[src/rtl/morse_sequencer_if.sv]
// morse_sequencer_if: symbol handshake and key/status bundle between the
// character source (master) and the Morse sequencer (slave).
`timescale 1ns/1ps
interface morse_sequencer_if;
    logic       in_valid;
    logic       in_ready;
    logic [2:0] in_len;
    logic [4:0] in_pat;
    logic       in_space;
    logic       key;
    logic       busy;
    logic       done;

    modport master (
        output in_valid, in_len, in_pat, in_space,
        input  in_ready, key, busy, done
    );

    modport slave (
        input  in_valid, in_len, in_pat, in_space,
        output in_ready, key, busy, done
    );
endinterface

[src/rtl/morse_sequencer.sv]
// morse_sequencer: schedules one Morse symbol at a time onto the key output,
// timing marks and all element/character/word gaps in whole unit ticks.
// Optional feature: define MORSE_ABORT_EN to add a synchronous abort input
// that drops the current symbol and the held one without a done pulse.
`timescale 1ns/1ps
module morse_sequencer #(
    parameter int DOT_UNITS  = 1,
    parameter int DASH_UNITS = 3,
    parameter int GAP_ELEM   = 1,
    parameter int GAP_CHAR   = 3,
    parameter int GAP_WORD   = 7,
    parameter int CNT_W      = 4
) (
    input  logic clk,
    input  logic rst,
`ifdef MORSE_ABORT_EN
    input  logic abort,
`endif
    input  logic unit_clk,
    morse_sequencer_if.slave bus
);

    localparam logic [2:0] S_IDLE  = 3'd0;
    localparam logic [2:0] S_ALIGN = 3'd1;
    localparam logic [2:0] S_MARK  = 3'd2;
    localparam logic [2:0] S_EGAP  = 3'd3;
    localparam logic [2:0] S_CGAP  = 3'd4;
    localparam logic [2:0] S_WGAP  = 3'd5;

    localparam logic [CNT_W-1:0] L_DOT  = CNT_W'(DOT_UNITS);
    localparam logic [CNT_W-1:0] L_DASH = CNT_W'(DASH_UNITS);
    localparam logic [CNT_W-1:0] L_EGAP = CNT_W'(GAP_ELEM);
    localparam logic [CNT_W-1:0] L_CGAP = CNT_W'(GAP_CHAR);
    localparam logic [CNT_W-1:0] L_WGAP = CNT_W'(GAP_WORD - GAP_CHAR);

    // control registers
    logic [2:0]       r_state;
    logic [CNT_W-1:0] r_cnt;
    logic             r_hold_valid;
    logic             r_prev_unit;
    logic             r_key;
    logic             r_done;

    // payload registers (no reset needed: qualified by r_hold_valid / r_state)
    logic [2:0]       r_hold_len;
    logic [4:0]       r_hold_pat;
    logic             r_hold_space;
    logic [2:0]       r_rem;
    logic [4:0]       r_pat;
    logic             r_space;

    logic             w_tick;
    logic             w_accept;
    logic             w_abort;
    logic [2:0]       w_len_in;
    logic [CNT_W-1:0] w_cnt_inc;
    logic [CNT_W-1:0] w_mark_tgt;
    logic [CNT_W-1:0] w_gap_tgt;

    logic [2:0]       w_state_n;
    logic [CNT_W-1:0] w_cnt_n;
    logic             w_pop;
    logic             w_done_n;
    logic [2:0]       w_rem_n;
    logic [4:0]       w_pat_n;
    logic             w_space_n;

    assign w_tick     = unit_clk & ~r_prev_unit;
    assign w_accept   = bus.in_valid & ~r_hold_valid;
    assign w_len_in   = (bus.in_len > 3'd5) ? 3'd5 : bus.in_len;
    assign w_cnt_inc  = r_cnt + 1'b1;
    assign w_mark_tgt = r_pat[4] ? L_DASH : L_DOT;
    assign w_gap_tgt  = (r_state == S_WGAP) ? L_WGAP : L_CGAP;

`ifdef MORSE_ABORT_EN
    assign w_abort = abort;
`else
    assign w_abort = 1'b0;
`endif

    // Next-state logic: counts ticks per state and sequences elements/gaps.
    always_comb begin
        w_state_n = r_state;
        w_cnt_n   = w_tick ? w_cnt_inc : r_cnt;
        w_pop     = 1'b0;
        w_done_n  = 1'b0;
        w_rem_n   = r_rem;
        w_pat_n   = r_pat;
        w_space_n = r_space;
        case (r_state)
            S_IDLE: begin
                if (r_hold_valid) begin
                    w_pop     = 1'b1;
                    w_state_n = S_ALIGN;
                    w_cnt_n   = '0;
                end
            end
            S_ALIGN: begin
                if (w_tick) begin
                    w_cnt_n = '0;
                    if (r_space) begin
                        w_state_n = S_WGAP;
                    end else if (r_rem == 3'd0) begin
                        w_done_n  = 1'b1;
                        w_state_n = S_IDLE;
                    end else begin
                        w_state_n = S_MARK;
                    end
                end
            end
            S_MARK: begin
                if (w_tick && (w_cnt_inc == w_mark_tgt)) begin
                    w_cnt_n   = '0;
                    w_state_n = (r_rem > 3'd1) ? S_EGAP : S_CGAP;
                end
            end
            S_EGAP: begin
                if (w_tick && (w_cnt_inc == L_EGAP)) begin
                    w_cnt_n   = '0;
                    w_state_n = S_MARK;
                    w_rem_n   = r_rem - 3'd1;
                    w_pat_n   = {r_pat[3:0], 1'b0};
                end
            end
            S_CGAP, S_WGAP: begin
                if (w_tick && (w_cnt_inc == w_gap_tgt)) begin
                    w_cnt_n  = '0;
                    w_done_n = 1'b1;
                    if (r_hold_valid) begin
                        // Chain straight into the next symbol on this tick;
                        // an empty symbol still needs ALIGN to report done.
                        w_pop = 1'b1;
                        if (r_hold_space)
                            w_state_n = S_WGAP;
                        else if (r_hold_len == 3'd0)
                            w_state_n = S_ALIGN;
                        else
                            w_state_n = S_MARK;
                    end else begin
                        w_state_n = S_IDLE;
                    end
                end
            end
            default: begin
                w_state_n = S_IDLE;
                w_cnt_n   = '0;
            end
        endcase
        if (w_pop) begin
            w_rem_n   = r_hold_len;
            w_pat_n   = r_hold_pat;
            w_space_n = r_hold_space;
        end
        if (w_abort) begin
            w_state_n = S_IDLE;
            w_cnt_n   = '0;
            w_pop     = 1'b0;
            w_done_n  = 1'b0;
        end
    end

    // Control state: FSM, counter, holding flag, tick edge detector, outputs.
    always_ff @(posedge clk or negedge rst) begin
        if (!rst) begin
            r_state      <= S_IDLE;
            r_cnt        <= '0;
            r_hold_valid <= 1'b0;
            r_prev_unit  <= 1'b1;
            r_key        <= 1'b0;
            r_done       <= 1'b0;
        end else begin
            r_state     <= w_state_n;
            r_cnt       <= w_cnt_n;
            r_prev_unit <= unit_clk;
            r_key       <= (w_state_n == S_MARK);
            r_done      <= w_done_n;
            if (w_abort)
                r_hold_valid <= 1'b0;
            else if (w_accept)
                r_hold_valid <= 1'b1;
            else if (w_pop)
                r_hold_valid <= 1'b0;
        end
    end

    // Payload capture: holding register on accept, working symbol on pop/advance.
    always_ff @(posedge clk) begin
        if (w_accept) begin
            r_hold_len   <= w_len_in;
            r_hold_pat   <= bus.in_pat;
            r_hold_space <= bus.in_space;
        end
        r_rem   <= w_rem_n;
        r_pat   <= w_pat_n;
        r_space <= w_space_n;
    end

    assign bus.in_ready = ~r_hold_valid;
    assign bus.key      = r_key;
    assign bus.done     = r_done;
    assign bus.busy     = (r_state != S_IDLE) | r_hold_valid;

endmodule

[src/flat_wrapper.sv]
// flat-port wrapper written by rule: the top's interface ports become plain ports
module morse_sequencer_flat 
#(
    parameter int DOT_UNITS  = 1,
    parameter int DASH_UNITS = 3,
    parameter int GAP_ELEM   = 1,
    parameter int GAP_CHAR   = 3,
    parameter int GAP_WORD   = 7,
    parameter int CNT_W      = 4
)
  (clk, rst, unit_clk, bus_in_valid, bus_in_len, bus_in_pat, bus_in_space, bus_in_ready, bus_key, bus_busy, bus_done);
  morse_sequencer_if bus_i ();
  input  logic clk;
  input  logic rst;
  input  logic unit_clk;
  input wire logic [$bits(bus_i.in_valid)-1:0] bus_in_valid;
  input wire logic [$bits(bus_i.in_len)-1:0] bus_in_len;
  input wire logic [$bits(bus_i.in_pat)-1:0] bus_in_pat;
  input wire logic [$bits(bus_i.in_space)-1:0] bus_in_space;
  output wire logic [$bits(bus_i.in_ready)-1:0] bus_in_ready;
  output wire logic [$bits(bus_i.key)-1:0] bus_key;
  output wire logic [$bits(bus_i.busy)-1:0] bus_busy;
  output wire logic [$bits(bus_i.done)-1:0] bus_done;
  assign bus_i.in_valid = bus_in_valid;
  assign bus_i.in_len = bus_in_len;
  assign bus_i.in_pat = bus_in_pat;
  assign bus_i.in_space = bus_in_space;
  assign bus_in_ready = bus_i.in_ready;
  assign bus_key = bus_i.key;
  assign bus_busy = bus_i.busy;
  assign bus_done = bus_i.done;
  morse_sequencer #(.DOT_UNITS(DOT_UNITS), .DASH_UNITS(DASH_UNITS), .GAP_ELEM(GAP_ELEM), .GAP_CHAR(GAP_CHAR), .GAP_WORD(GAP_WORD), .CNT_W(CNT_W)) u_core (.clk(clk), .rst(rst), .unit_clk(unit_clk), .bus(bus_i));
endmodule
[config.mk]
export PLATFORM = ihp-sg13g2
export DESIGN_NAME = morse_sequencer_flat
export DESIGN_NICKNAME = d
export VERILOG_FILES = /design/src/rtl/morse_sequencer_if.sv /design/src/rtl/morse_sequencer.sv /design/src/flat_wrapper.sv
export SDC_FILE = /design/constraint.sdc
export NUM_CORES = 1
export LEC_CHECK = 0
export BUFFER_PORTS_ARGS = -buffer_cell sg13g2_buf_2
export CAP_MARGIN = 20
export CORE_UTILIZATION = 55
export DETAILED_ROUTE_END_ITERATION = 7
export GPL_TIMING_DRIVEN = 0
export PLACE_DENSITY = 0.77
export SLEW_MARGIN = 20
export SYNTH_ARGS = -nofsm -noshare
export SYNTH_HDL_FRONTEND = slang
export SYNTH_SLANG_ARGS = --single-unit
[constraint.sdc]
create_clock -name clk -period 1.6 [get_ports clk]
set_input_delay 0 -clock clk [delete_from_list [all_inputs] [get_ports clk]]
set_output_delay 0 -clock clk [all_outputs]
set_load 0.01 [all_outputs]
==> results of run 1 <==
registers in the layout (all words and copies together) (netlist names):
signal	flops
u_core.r_hold_pat	5
u_core.r_pat	5
u_core.r_cnt	4
u_core.r_hold_len	3
u_core.r_rem	3
u_core.r_state	3
u_core.bus.done	1
u_core.bus.key	1
u_core.r_hold_space	1
u_core.r_hold_valid	1
u_core.r_prev_unit	1
u_core.r_space	1
layer usage:
metal   wire (um)  vias up
Metal1          -      694
Metal2       2540      566
Metal3       1890       41
Metal4        234        0
Metal5          0        -
logic make-up after synthesis:
logic type / synth area share [%]
muxes: 13.2
DFF: 49.4
AOI/OAI and AO/OA: 8.07
and+or+nand+nor: 20.8
other: 0.252
xor gates and xnor gates: 4.04
buffers and inverters: 4.22
area by class of cell:
class | count | area [um2]
sequential | 29 | 1420
multi-input combinational | 116 | 1330
clock buffer | 9 | 131
timing repair buffer | 35 | 383
tie | 18 | 131
fill | 233 | 1370
clock inverter | 3 | 16.3
inverter | 5 | 27.2
buffer | 7 | 94.3
what timing repair did:
action / in CTS / in global routing
hold buffers: 11 / 0
resized for setup: 0 / 0
hold endpoints to repair: 12 / 0
synth_stat cells:
master,n
nand2_1,4
xor2_1,2
xnor2_1,6
and2_1,5
buf_16,1
nor3_1,1
buf_1,3
nor4_1,2
a22oi_1,2
inv_1,5
dfrbpq_1,29
a21oi_1,15
nand3_1,9
nand4_1,9
nand3b_1,3
o21ai_1,4
a21o_1,3
buf_2,3
nand2b_1,2
mux2_1,21
nor2b_1,5
or2_1,5
nor2_1,13
nand2_2,2
and4_1,2
nor4_2,1
tiehi,1
final timing paths:
kind	from	end	cells after the start	slack, ns
min	bus_in_len[1]	u_core.r_hold_len[1]	3	0.04
max reg2reg	u_core.r_cnt[0]	u_core.r_pat[2]	6	0.14
max in group asynchronous	rst	u_core.bus.done	3	0.95
max	u_core.r_cnt[0]	u_core.r_pat[2]	6	0.14
min in group asynchronous	rst	u_core.r_state[0]	2	0.36
min reg2reg	u_core.r_hold_pat[3]	u_core.r_pat[3]	1	0.33
stage by stage:
step                std cells  instance area (um2)  total power [mW]  worst slack (ns)
finish                    222                 3530              2.84             0.141
global route              222                 3530              3.01            0.0233
CTS                       222                 3530              2.85             0.130
detailed placement        199                 3200              2.45             0.148
global placement          191                 3150              2.38             0.330
floorplan                 175                 3000              2.22             0.493
worst max-delay path, stage by stage, from the launching register on:
cell and delay, ns:
dfrbpq_1 0.21, buf_16 0.09, buf_1 0.15, nor4_2 0.36
nand2_2 0.23, mux2_1 0.18, mux2_1 0.12
power by group through the flow:
stage	Sequential, mW	Clock [mW]	Combinational (mW)
detailed placement	1.58	0	0.864
finish	1.57	0.378	0.895
CTS	1.57	0.389	0.888
floorplan	1.53	0	0.683
global placement	1.57	0	0.811
global route	1.60	0.427	0.979
cells in the final DEF, fill, tap and decap left out, drive strengths merged:
cell type / count
buf: 40
dfrbpq: 29
mux2: 21
tiehi: 18
a21oi: 15
nor2: 13
dlygate4sd3: 11
nand4: 9
nand3: 9
inv: 8
xnor2: 6
nand2: 6
or2: 5
nor2b: 5
and2: 5
o21ai: 4
nand3b: 3
a21o: 3
nor4: 3
and4: 2
xor2: 2
a22oi: 2
nand2b: 2
nor3: 1
==> run_results.csv, run 1 <==
group,metric,value,unit
sta,slew_violations,0,
placed_design,io_buffers,16,
route,drt_iter0_drc,94,
setup_path,critPathLaunchType,"register",
sta,finalClockSkew,0.00467,ns
synthesis,synth_largest_type_area_fraction,49.4,%
pwr,pwr-share-comb,31.5,%
cells_and_area,area_delta_synth_final,22.7,%
pwr,leakagePower,108,nW
route,ant_nets,0,
sta,fin_crit_sh,91.2,%
route,viasPerCell,5.86,
global_routing,grt.metal4_usage,0.341,%
synthesis,synth_cell_type_count,27,
synthesis,ys_seq_area_share,49.4,%
sta,fmax,685,MHz
floorplanning,coreArea,0.00490,mm2
setup_path,arrival,1.56,ns
route,firstDrtPassIters,4,
setup_path,critPathKind,"reg -> reg",
floorplanning,pin_count,17,
synthesis,syn-mean-instance-area,18.2,um2
floorplanning,taps,0,
floorplanning,initial_core_util,58.7,%
pwr,pwr-share-seq,55.2,%
clock_network,cts_inserted_buffers,9,
sta,final.setup.tns,0,ns
floorplanning,die_h,107,um
floorplanning,die_area,0.0115,mm2
pwr,p_clk_share,13.3,%
placed_design,gp_congestion,0.484,
clock_network,htreeDepth,3,
global_routing,use_metal3,9.77,%
global_routing,globalRoute.busiestLayer,"Metal2",
sta,fanout_violations,0,
run_status,status,"finished clean",
synthesis,synth_area_leaders,"dfrbpq_1, mux2_1, a21oi_1",
floorplanning,num_rows,18,
cells_and_area,post-route-util,72.1,%
setup_path,cp_max_fo,8,
synthesis,ys_ff_latch,29,
global_routing,grt_max_degree,9,
pwr,internal-power,2.11,mW
cells_and_area,n_antenna_cell,0,
clock_network,clkSinkCount,29,
pwr,peakVddDrop,10.5,mV
synthesis,yosys_warnings,1,
route,wl,4.67,mm
sta,finalSetupViolCount,0,
global_routing,antenna_found_initial,0,
cells_and_area,drive_gt1_share,14.4,%
route,wl_per_cell,21.0,um
clock_network,cts_root_buf,"buf_4",
sta,period_minus_slack,1.46,ns
global_routing,grt_pass1_vias,1389,
route,vias,1301,
sta,rsz0062_at_grt,"no",
setup_path,end_kind,"register",
global_routing,gr-total-overflow,0,
route,drc,0,
pwr,swShare,25.9,%
pwr,powerDensity,804,mW/mm2
synthesis,syn_area,0.00288,mm2
clock_network,path_clk_slew,0.04,ns
pwr,p_sw,0.734,mW
synthesis,yosys.area.top_type,"dfrbpq_1",
placed_design,hpwl,3.54,mm
sta,worst_slew_pin_slew,0.362,ns
sta,hold_ws,0.0439,ns
cells_and_area,final_nets,234,
floorplanning,die_w,107,um
synthesis,syn_inst,158,
global_routing,track_usage,6.48,%
clock_network,postCtsSetupBuffers,0,
sta,finalHoldViolations,0,
clock_network,cts_tree,"built",
min_path,hold_class,"in -> reg",
flow_run,maxCapViolations,0,
global_routing,use_metal2,16.7,%
clock_network,cts_max_path_buffers,2,
sta,maxSlewHeadroom,85.6,%
clock_network,clkLatencyLatePin,0.22,ns
global_routing,grt_pass1_wl,7.89,mm
setup_path,cp.required,1.70,ns
Note: power is estimated with default switching activity, not from simulation.
==> run 2: changes to the inputs <==
Settings changed: CORE_UTILIZATION 55 to 40, PLACE_DENSITY 0.77 to not set.
==> run 2 against run 1 <==
Worst hold slack better by 0.0028 ns. Sequential cell count stayed put. Design area stayed put. Setup slack worse by 0.022 ns. Utilization is 22 points lower. Critical path type unchanged. Global-route usage is 1.3 points lower. Register-to-register slack worse by 0.02 ns. Sequential power hardly changed. Non-clock buffer count stayed put. Count of clock-buffer cells in the layout stayed put.
==> run_results.csv, run 2 (synthesis results as in run 1) <==
group,metric,value,unit
run_status,status,"finished clean",
floorplanning,num_rows,22,
global_routing,track_usage,5.19,%
placed_design,place_area,0.00320,mm2
global_routing,grt_pass1_wl,8.14,mm
setup_path,cp.required,1.70,ns
min_path,hold_class,"in -> reg",
clock_network,clkLatencyLatePin,0.22,ns
floorplanning,coreArea,0.00703,mm2
cells_and_area,final.fill_count,421,
sta,worst_slew_pin_slew,0.383,ns
sta,hold_ws,0.0467,ns
cells_and_area,area_delta_synth_final,22.7,%
placed_design,place_ws,0.136,ns
sta,finalSetupViolCount,0,
sta,finalClockSkew,0.00758,ns
route,vias,1317,
setup_path,arrival,1.59,ns
cells_and_area,post-route-util,50.3,%
sta,period_minus_slack,1.48,ns
cells_and_area,largestRegisters,"u_core.r_hold_pat (5), u_core.r_pat (5), u_core.r_cnt (4)",
clock_network,post_cts_resized,0,
floorplanning,pin_count,17,
global_routing,grt_max_degree,9,
cells_and_area,n_antenna_cell,0,
cells_and_area,final_nets,234,
floorplanning,die_w,120,um
clock_network,ctsHoldBuffers,11,
route,drt-metal2-wl,2.73,mm
global_routing,grt_pass1_vias,1352,
sta,fmax,675,MHz
sta,fanout_violations,0,
cells_and_area,mostFrequentLayoutCells,"dfrbpq_1, mux2_1, buf_2",
setup_path,cp_max_fo,8,
route,wl,4.84,mm
sta,layout_setup_ws,0.119,ns
floorplanning,initial_core_util,41.0,%
route,ant_nets,0,
floorplanning,taps,0,
clock_network,postCtsSetupBuffers,0,
cells_and_area,drive_gt1_share,14.4,%
placed_design,io_buffers,16,
sta,fin_crit_sh,92.6,%
route,drt_iter0_drc,101,
sta,final.setup.tns,0,ns
floorplanning,die_h,120,um
setup_path,end_kind,"register",
clock_network,htreeDepth,3,
sta,slew_violations,0,
clock_network,clkSinkCount,29,
cells_and_area,layout.cells.non_filler,222,
setup_path,critPathLaunchType,"register",
sta,rsz0062_at_grt,"no",
clock_network,cts_tree,"built",
sta,maxSlewHeadroom,84.7,%
clock_network,path_clk_slew,0.04,ns
route,firstDrtPassIters,4,
clock_network,cts_root_buf,"buf_4",
clock_network,cts_max_path_buffers,2,
pwr,power.total,2.85,mW
floorplanning,die_area,0.0144,mm2
route,dr_wl_metal3,2.01,mm
placed_design,gp_congestion,0.463,
pwr,peakVddDrop,14.7,mV
cells_and_area,stdcell_area,0.00353,mm2
sta,finalHoldViolations,0,
flow_run,maxCapViolations,0,
pwr,powerDensity,807,mW/mm2
pwr,leakagePower,235,nW
setup_path,critPathKind,"reg -> reg",
route,drc,0,
placed_design,hpwl,3.65,mm
cells_and_area,layout_commonest_cell,"dfrbpq_1",
global_routing,antenna_found_initial,0,
route,viasPerCell,5.93,
route,route.metal4.wl,100,um
placed_design,place_inst,199,
clock_network,cts_inserted_buffers,9,
global_routing,gr-total-overflow,0,
route,wl_per_cell,21.8,um
run 2: layout make-up:
| type | count | area (um2) | area share [%] |
|---|---|---|---|
| multi-input cells | 116 | 1330 | 37.6 |
| clock buffers | 9 | 131 | 3.70 |
| plain buffers | 7 | 94.3 | 2.67 |
| flip-flops and latches | 29 | 1420 | 40.2 |
| clock inverters | 3 | 16.3 | 0.462 |
| repair buffers | 35 | 383 | 10.8 |
| inverters | 5 | 27.2 | 0.771 |
| tie cells | 18 | 131 | 3.70 |
run 2: worst paths after layout:
path | end | slack (ns) | cells after the start | from
max in group asynchronous | u_core.bus.key | 0.94 | 3 | rst
min reg2reg | u_core.r_hold_pat[3] | 0.32 | 1 | u_core.r_hold_pat[3]
max | u_core.r_pat[1] | 0.12 | 6 | u_core.r_cnt[0]
min in group asynchronous | u_core.r_cnt[3] | 0.34 | 2 | rst
max reg2reg | u_core.r_pat[1] | 0.12 | 6 | u_core.r_cnt[0]
min | u_core.r_hold_len[1] | 0.05 | 3 | bus_in_len[1]
run 2: where the power goes:
part,switching (mW),internal (mW),total [mW]
registers,0.161,1.41,1.57
logic,0.405,0.486,0.890
clock network,0.180,0.211,0.391
total,0.745,2.11,2.85
run 2: critical path, cell delays in order (launching register included):
cell	delay, ns
dfrbpq_1	0.21
buf_16	0.09
buf_1	0.14
nor4_2	0.38
nand2_2	0.24
mux2_1	0.18
mux2_1	0.12
run 2: metal layers:
| layer | share of wire (%) | GRT usage [%] |
|---|---|---|
| Metal5 | 0 | 0 |
| Metal4 | 2.1 | 0 |
| Metal3 | 42 | 7.65 |
| Metal2 | 56 | 13.9 |
==> run 3: changes to the inputs <==
Settings changed: CELL_PAD_IN_SITES_DETAIL_PLACEMENT set to 1, CELL_PAD_IN_SITES_GLOBAL_PLACEMENT set to 1, PLACE_DENSITY_LB_ADDON set to 0.1.
==> run 3 against run 2 <==
Clock skew is 0.0032 ns lower. Count of clock-buffer cells in the layout did not move. Die area unchanged. Via count increased by 2.6%. Clock power about the same. Global-route usage up 0.49 points. Sequential share of layout area unchanged. Utilization did not move. Wire length is 9.3% higher. Register-to-register slack better by 0.03 ns. Critical endpoint is now u_core.r_pat[3]. Highest routed layer unchanged.
==> run_results.csv, run 3 (synthesis results as in run 1) <==
group,metric,value,unit
run_status,status,"finished clean",
sta,period_minus_slack,1.45,ns
sta,fmax,690,MHz
floorplanning,num_rows,22,
global_routing,track_usage,5.68,%
placed_design,gp_congestion,0.469,
cells_and_area,n_antenna_cell,0,
floorplanning,die_w,120,um
setup_path,cpPeakStageDelay,0.35,ns
pwr,peakVddDrop,6.25,mV
sta,finalClockSkew,0.00442,ns
route,firstDrtPassIters,4,
sta,maxSlewHeadroom,84.2,%
global_routing,grt_pass1_vias,1456,
floorplanning,initial_core_util,41.0,%
route,drc,0,
setup_path,critPathLaunchType,"register",
setup_path,critPathTopFamily,"simple AND/OR/NAND/NOR gates",
setup_path,cp_max_fo,8,
route,drt_iter0_drc,43,
floorplanning,die_area,0.0144,mm2
floorplanning,coreArea,0.00703,mm2
global_routing,grt_max_degree,9,
setup_path,end_kind,"register",
route,ant_nets,0,
route,wl_per_cell,23.8,um
setup_path,critPathBufInv,2,
clock_network,cts_max_path_buffers,2,
sta,worst_slew_pin_slew,0.396,ns
global_routing,antenna_found_initial,0,
cells_and_area,layout_commonest_cell,"dfrbpq_1",
route,wl,5.29,mm
setup_path,cp.required,1.70,ns
cells_and_area,mostFrequentLayoutCells,"dfrbpq_1, mux2_1, buf_2",
sta,fanout_violations,0,
setup_path,cpMostUsedCell,"mux2_1",
clock_network,cts_tree,"built",
sta,fin_crit_sh,90.6,%
sta,final.setup.tns,0,ns
min_path,min_path_cells,3,
route,vias,1351,
cells_and_area,area_delta_synth_final,22.7,%
sta,rsz0062_at_grt,"no",
pwr,leakagePower,218,nW
sta,finalHoldViolations,0,
pwr,pwr-share-seq,54.8,%
clock_network,path_clk_slew,0.04,ns
sta,hold_ws,0.0535,ns
route,dr_wl_metal3,2.24,mm
route,viasPerCell,6.09,
global_routing,gr-total-overflow,0,
clock_network,cts_inserted_buffers,9,
pwr,pwr-share-comb,31.6,%
setup_path,cp_num_cells,6,
clock_network,clkSinkCount,29,
placed_design,io_buffers,16,
cells_and_area,stdcell_area,0.00353,mm2
pwr,p_sw,0.763,mW
setup_path,arrival,1.55,ns
cells_and_area,drive_gt1_share,14.4,%
floorplanning,die_h,120,um
clock_network,cts_root_buf,"buf_4",
route,drt-metal2-wl,2.82,mm
global_routing,grt_pass1_wl,8.74,mm
clock_network,clkLatencyLatePin,0.22,ns
pwr,powerDensity,812,mW/mm2
pwr,swShare,26.6,%
sta,finalSetupViolCount,0,
setup_path,critPathKind,"reg -> reg",
clock_network,htreeDepth,3,
setup_path,cp_slowest_cell,"nor4_2",
setup_path,cp_cell_sequence,"buf_16 > buf_1 > nor4_2 > nand2_2 > mux2_1 > mux2_1",
pwr,internal-power,2.11,mW
cells_and_area,largestRegisters,"u_core.r_hold_pat (5), u_core.r_pat (5), u_core.r_cnt (4)",
placed_design,hpwl,3.96,mm
flow_run,maxCapViolations,0,
floorplanning,pin_count,17,
route,top_layer_used,"Metal4",
placed_design,place_area,0.00320,mm2
setup_path,reg2regPathDepth,6,
sta,slew_violations,0,
cells_and_area,final.fill_count,468,
cells_and_area,layout.cells.non_filler,222,
min_path,hold_class,"in -> reg",
clock_network,post_cts_resized,0,
route,route.metal4.wl,228,um
placed_design,place_inst,199,
floorplanning,taps,0,
cells_and_area,final_nets,234,
pwr,p_clk_share,13.6,%
==> run 3: power groups by stage <==
stage                     logic (mW)  clock network [mW]  registers [mW]
after floorplan                0.683                   0            1.53
after global placement         0.832                   0            1.58
after detailed placement       0.880                   0            1.59
after CTS                      0.909               0.403            1.58
after global routing            1.01               0.441            1.60
final                          0.906               0.391            1.57
==> run 3: repair_timing <==
action,in CTS,in global routing
setup endpoints to repair,0,4
setup buffers,0,0
hold endpoints to repair,12,0
hold buffers,11,0
==> run 3: per-stage QoR <==
stage | util (%) | power (mW) | setup slack [ns]
2_1_floorplan | - | 2.22 | 0.493
3_3_place_gp | 44.8 | 2.41 | 0.295
3_5_place_dp | 45.6 | 2.47 | 0.114
4_1_cts | 50.3 | 2.89 | 0.0978
5_1_grt | 50.3 | 3.05 | 0.0171
6_report | 50.3 | 2.87 | 0.150
==> run 3: layer usage <==
metal | vias to the layer above | global-route usage, %
Metal3 | 36 | 8.48
Metal2 | 620 | 14.8
Metal1 | 695 | -
Metal5 | - | 0
Metal4 | 0 | 0.233
==> run 3: worst paths after layout <==
kind,slack [ns],startpoint,endpoint
min in group asynchronous,0.36,rst,u_core.r_state[1]
max in group asynchronous,0.93,rst,u_core.bus.key
min,0.05,bus_in_len[1],u_core.r_hold_len[1]
min reg2reg,0.32,u_core.r_hold_pat[4],u_core.r_hold_pat[4]
max reg2reg,0.15,u_core.r_cnt[0],u_core.r_pat[3]
max,0.15,u_core.r_cnt[0],u_core.r_pat[3]
==> run 3: area by class of cell <==
type	instances	area, um2	area share [%]
Clock buffer	9	131	3.70
Sequential cell	29	1420	40.2
Multi-Input combinational cell	116	1330	37.6
Timing Repair Buffer	35	383	10.8
Tie cell	18	131	3.70
Clock inverter	3	16.3	0.462
Buffer	7	94.3	2.67
Inverter	5	27.2	0.771
==> run 3: tightest hold or removal path, stage by stage <==
cell     delay [ns]
buf_2          0.06
nor2b_1        0.07
mux2_1         0.11
